File: src/rtl/quantizer_block.sv
// FP32 -> signed 32-bit quantization level: round(value * INV_STEP), 4-stage pipeline
// with a global stall driven by downstream backpressure.
module quantizer_block #(
  parameter logic [31:0] INV_STEP_W = 32'h442AAAAB,
  parameter logic [31:0] INV_STEP_A = 32'h48CCCCCD
) (
  input  logic        clk,
  input  logic        rst,
  input  logic        in_valid,
  output logic        in_ready,
  input  logic [31:0] value_fp,
  input  logic        is_weight,
  output logic        out_valid,
  input  logic        out_ready,
  output logic [31:0] level_int,
  output logic        ovfl_reg,
  output logic        unfl_reg,
  output logic        excp_reg
);

  logic adv;
  assign adv      = !out_valid | out_ready;
  assign in_ready = adv;

  // S1: unpack operand and selected reciprocal step
  logic [31:0] step_sel;
  assign step_sel = is_weight ? INV_STEP_W : INV_STEP_A;

  logic        v1_q, sa1_q, sb1_q, zero1_q, exc1_q;
  logic [7:0]  ea1_q, eb1_q;
  logic [23:0] ma1_q, mb1_q;

  // S2: mantissa product and exponent sum
  logic               v2_q, s2_q, zero2_q, exc2_q;
  logic signed [9:0]  e2_q, e2_d;
  logic [47:0]        p2_q;

  assign e2_d = $signed({2'b00, ea1_q}) + $signed({2'b00, eb1_q}) - 10'sd127;

  // S3: normalise and round product mantissa to 24 bits, nearest-even
  logic               v3_q, s3_q, zero3_q, exc3_q;
  logic signed [9:0]  e3_q, e3_d;
  logic [23:0]        m3_q, m3_d, norm_m;
  logic               g3, st3, rnd3;
  logic [24:0]        m25;

  always_comb begin
    norm_m = p2_q[47] ? p2_q[47:24] : p2_q[46:23];
    g3     = p2_q[47] ? p2_q[23]    : p2_q[22];
    st3    = p2_q[47] ? |p2_q[22:0] : |p2_q[21:0];
    rnd3   = g3 & (st3 | norm_m[0]);
    m25    = {1'b0, norm_m} + 25'(rnd3);
    m3_d   = m25[24] ? m25[24:1] : m25[23:0];
    e3_d   = e2_q + 10'(p2_q[47]) + 10'(m25[24]);
  end

  // S4: float -> integer, round half away from zero, saturate
  logic              v4_q, ovfl_q, unfl_q, excp_q;
  logic [31:0]       level_q, level_d, h4, mag4;
  logic              ovfl_d, unfl_d, excp_d;
  logic signed [9:0] eu4;
  logic [4:0]        sh4;

  always_comb begin
    eu4 = e3_q - 10'sd127;
    // sh4 = eu4+1; the value is m3 * 2^(sh4-24), so h4 = floor(2*|value|)
    sh4  = eu4[4:0] + 5'd1;
    h4   = 32'(({31'd0, m3_q} << sh4) >> 23);
    mag4 = 32'(({1'b0, h4} + 33'd1) >> 1);
    level_d = 32'd0;
    ovfl_d  = 1'b0;
    unfl_d  = 1'b0;
    excp_d  = 1'b0;
    if (exc3_q) begin
      excp_d = 1'b1;
    end else if (zero3_q) begin
      level_d = 32'd0;
    end else if (eu4 >= 10'sd31) begin
      if (s3_q && eu4 == 10'sd31 && m3_q == 24'h800000) begin
        level_d = 32'h8000_0000;
      end else begin
        ovfl_d  = 1'b1;
        level_d = s3_q ? 32'h8000_0000 : 32'h7FFF_FFFF;
      end
    end else if (eu4 < -10'sd1) begin
      unfl_d = 1'b1;
    end else if (mag4[31]) begin
      ovfl_d  = 1'b1;
      level_d = s3_q ? 32'h8000_0000 : 32'h7FFF_FFFF;
    end else begin
      level_d = s3_q ? (~mag4 + 32'd1) : mag4;
      unfl_d  = (mag4 == 32'd0);
    end
  end

  always_ff @(posedge clk or negedge rst) begin
    if (!rst) begin
      v1_q <= 1'b0; sa1_q <= 1'b0; sb1_q <= 1'b0; zero1_q <= 1'b0; exc1_q <= 1'b0;
      ea1_q <= '0; eb1_q <= '0; ma1_q <= '0; mb1_q <= '0;
      v2_q <= 1'b0; s2_q <= 1'b0; zero2_q <= 1'b0; exc2_q <= 1'b0;
      e2_q <= '0; p2_q <= '0;
      v3_q <= 1'b0; s3_q <= 1'b0; zero3_q <= 1'b0; exc3_q <= 1'b0;
      e3_q <= '0; m3_q <= '0;
      v4_q <= 1'b0; level_q <= '0; ovfl_q <= 1'b0; unfl_q <= 1'b0; excp_q <= 1'b0;
    end else if (adv) begin
      v1_q    <= in_valid;
      sa1_q   <= value_fp[31];
      ea1_q   <= value_fp[30:23];
      ma1_q   <= {1'b1, value_fp[22:0]};
      sb1_q   <= step_sel[31];
      eb1_q   <= step_sel[30:23];
      mb1_q   <= {1'b1, step_sel[22:0]};
      zero1_q <= (value_fp[30:23] == 8'd0);
      exc1_q  <= (value_fp[30:23] == 8'hFF);

      v2_q    <= v1_q;
      s2_q    <= sa1_q ^ sb1_q;
      e2_q    <= e2_d;
      p2_q    <= ma1_q * mb1_q;
      zero2_q <= zero1_q;
      exc2_q  <= exc1_q;

      v3_q    <= v2_q;
      s3_q    <= s2_q;
      e3_q    <= e3_d;
      m3_q    <= m3_d;
      zero3_q <= zero2_q;
      exc3_q  <= exc2_q;

      v4_q    <= v3_q;
      level_q <= level_d;
      ovfl_q  <= ovfl_d;
      unfl_q  <= unfl_d;
      excp_q  <= excp_d;
    end
  end

  assign out_valid = v4_q;
  assign level_int = level_q;
  assign ovfl_reg  = ovfl_q;
  assign unfl_reg  = unfl_q;
  assign excp_reg  = excp_q;

endmodule

File: config.mk
export PLATFORM = asap7
export DESIGN_NAME = quantizer_block
export DESIGN_NICKNAME = d
export VERILOG_FILES = /design/src/rtl/quantizer_block.sv
export SDC_FILE = /design/constraint.sdc
export NUM_CORES = 2
export LEC_CHECK = 0
export ABC_AREA = 0
export BUFFER_PORTS_ARGS = -buffer_cell BUFx2_ASAP7_75t_R
export CAP_MARGIN = 20
export CORE_MARGIN = 1.5
export CORE_UTILIZATION = 47
export CORNER = TC
export DETAILED_ROUTE_END_ITERATION = 16
export GPL_TIMING_DRIVEN = 0
export HOLD_SLACK_MARGIN = 10.0
export PLACE_DENSITY = 0.64
export SYNTH_ARGS = -nofsm -noshare
export SYNTH_HDL_FRONTEND = slang
export SYNTH_SLANG_ARGS = --single-unit
File: constraint.sdc
# times in ps, capacitances in fF
create_clock -name clk -period 1291 [get_ports clk]
set_input_delay 129.1 -clock clk [delete_from_list [all_inputs] [get_ports clk]]
set_output_delay 129.1 -clock clk [all_outputs]
set_load 2 [all_outputs]
==> flow_summary.toml <==
[floorplan]
die_area_um2 = 962
io-pin-count = 74
fp.dieH_um = 31.0
initial_core_util = 0.474
rows = 103
core_um2 = 778
die_x_um = 31.0

[yosys]
syn_area_um2 = 369
yosysUniqueCellTypes = 43
synth_top_area_frac = 0.179
yosys_most_used_dff = "DFFASRHQNx1"
netlist_instances = 3101
yosys_warnings = 1
synthArstFlopShare = 1.00
avgSynthCellArea_um2 = 0.119
netlist_top_cells_area = "DFFASRHQNx1 18%, FAx1 17%, XNOR2x2 8.8%"
seq_area_frac_synth = 0.179
synth_top_area_cell = "DFFASRHQNx1"
synth_common_cells = "641 x INVx1, 299 x FAx1, 202 x XNOR2x2"
synth.most_common_cell = "INVx1"
synth_seq_cells = 174

[route]
wl_per_cell_um = 2.52
ant_nets = 0
vias = 26900
remaining_drc_errors = 0
wl_um = 9180
vias_per_cell = 7.40
dr.pass1.iters = 4
drt_iter0_markers = 646

[cells_and_area]
final_area_um2 = 400
drive_gt1_frac = 0.329
fillerInstances = 4412
antenna_cells = 0
top_register = "p2_q"
area_growth_pct = 8.31
nNetsFinal = 3705
regArea_um2 = 66.0
multi_input_area_um2 = 264
largest_reg_flops = 48

[clocking]
post-cts-setup-buffers = 0
cts_buffers = 17
cts-hold-fix-buffers = 0
cts_root_buf = "BUFx8"
clk_pin_slew_worst_paths_ps = 19
clk_latency_ps = 89
htreeDepth = 4
numClockSinks = 174
postCtsResizedCells = 0
clk_path_buf_depth = 2
cts_tree = "built"

[flow_run]
drv_cap = 0

[timing]
period_minus_slack_ps = 1244
finalSetupViolCount = 0
hold_violations = 0
max_freq_mhz = 804
worst_slew_pin_slew_ps = 182
rsz0062_at_grt = "no"
fin_skew_ps = 13.1
max_slew_margin = 0.431
final.period_utilization = 0.963
drv_slew = 0
finalSetupTns_ps = 0

[outcome]
outcome = "complete, no violations"

[worst_hold_path]
hold_path_class = "register to register"

[critical_path]
end_kind = "register"
cp_max_fo = 10
required_ps = 1370
max_stage_delay_ps = 127
cp_slowest_cell = "FAx1"
worstSetupPathType = "register to register"
worstPathArrival_ps = 1323
cp-start-kind = "register"

[placed_design]
port_buffers = 73
postPlaceCellArea_um2 = 391
globalplace.congestion = 0.641
dpl.hpwl_um = 7760

[global_routing]
grt_pass1_vias = 24500
grtUsageTotal = 0.115
grt_max_degree = 66
gr-total-overflow = 0
grt_pass1_wl_um = 13800
-- worst max-delay path: cells and delay by family, from the launching register on --
| kind | cells | cell delay (ps) |
|---|---|---|
| and+or+nand+nor | 2 | 95 |
| xor gates and xnor gates | 1 | 40 |
| buffers and inverters | 10 | 317 |
| DFF | 1 | 54 |
| adders and majority gates | 10 | 576 |
| AOI/OAI and AO/OA | 5 | 137 |
-- final cells by class --
cell class,count,share of cell area
Inverter,642,0.0703
Sequential cell,174,0.165
Clock buffer,18,0.0138
Buffer,147,0.0274
Multi-Input combinational cell,2137,0.660
Tap cell,258,0.0188
Clock inverter,14,0.00850
Tie cell,174,0.0190
Timing Repair Buffer,76,0.0167
-- metal layers --
layer  vias up  GRT usage  wire [um]
M7           -          0          0
M6           0          0          0
M5           2     0.0150        141
M4         108     0.0242        842
M3        1595      0.266       5070
M2       15700      0.246       3120
M1        9556          -          -
-- through the flow --
step | std cells | setup WS, ps | utilization | hold slack [ps]
after floorplan | 3274 | 254 | - | 53.2
after global placement | 3605 | 52.6 | 0.501 | 54.9
after detailed placement | 3608 | 52.5 | 0.502 | 55.0
after CTS | 3640 | 41.1 | 0.514 | 52.3
after global routing | 3640 | 2.61 | 0.514 | 55.8
final | 3640 | 47.3 | 0.514 | 50.0
-- layout by cell type (no fill, tap or decap), types with 117 or more instances in the layout --
master | netlist | routed
FAx1 | 299 | 299
NOR2x1 | 158 | 158
NAND2x1 | 178 | 178
XOR2x2 | 117 | 117
TIEHIx1 | 1 | 174
AO21x1 | 200 | 200
INVx1 | 641 | 641
DFFASRHQNx1 | 174 | 174
XNOR2x2 | 202 | 202
BUFx2 | 137 | 209
AND2x2 | 143 | 143
OA21x2 | 119 | 119
-- logic make-up after synthesis --
| family | count (synthesis) | synth area share |
|---|---|---|
| buffers and inverters | 789 | 0.106 |
| AO/OA/AOI/OAI | 588 | 0.175 |
| other | 1 | 0.000119 |
| XOR/XNOR | 319 | 0.139 |
| flip-flops | 174 | 0.179 |
| AND/OR/NAND/NOR | 851 | 0.208 |
| adder cells (fa/ha/maj) | 379 | 0.194 |
-- worst paths after layout --
check / startpoint / end / slack (ps) / cells past startpoint
min in group asynchronous: rst / level_int[20]$_DFFE_PN0P_ / 65 / 2
min reg2reg: exc1_q$_DFFE_PN0P_ / exc2_q$_DFFE_PN0P_ / 50 / 1
max reg2reg: mb1_q[19]$_DFFE_PN0P_ / p2_q[45]$_DFFE_PN0P_ / 47 / 28
max: mb1_q[19]$_DFFE_PN0P_ / p2_q[45]$_DFFE_PN0P_ / 47 / 28
min: exc1_q$_DFFE_PN0P_ / exc2_q$_DFFE_PN0P_ / 50 / 1
max in group asynchronous: rst / ma1_q[16]$_DFFE_PN0P_ / 1104 / 3
Power is left out: the tool's default activity adds up to more than one toggle a clock period on the data nets, which glitch-free logic cannot reach.
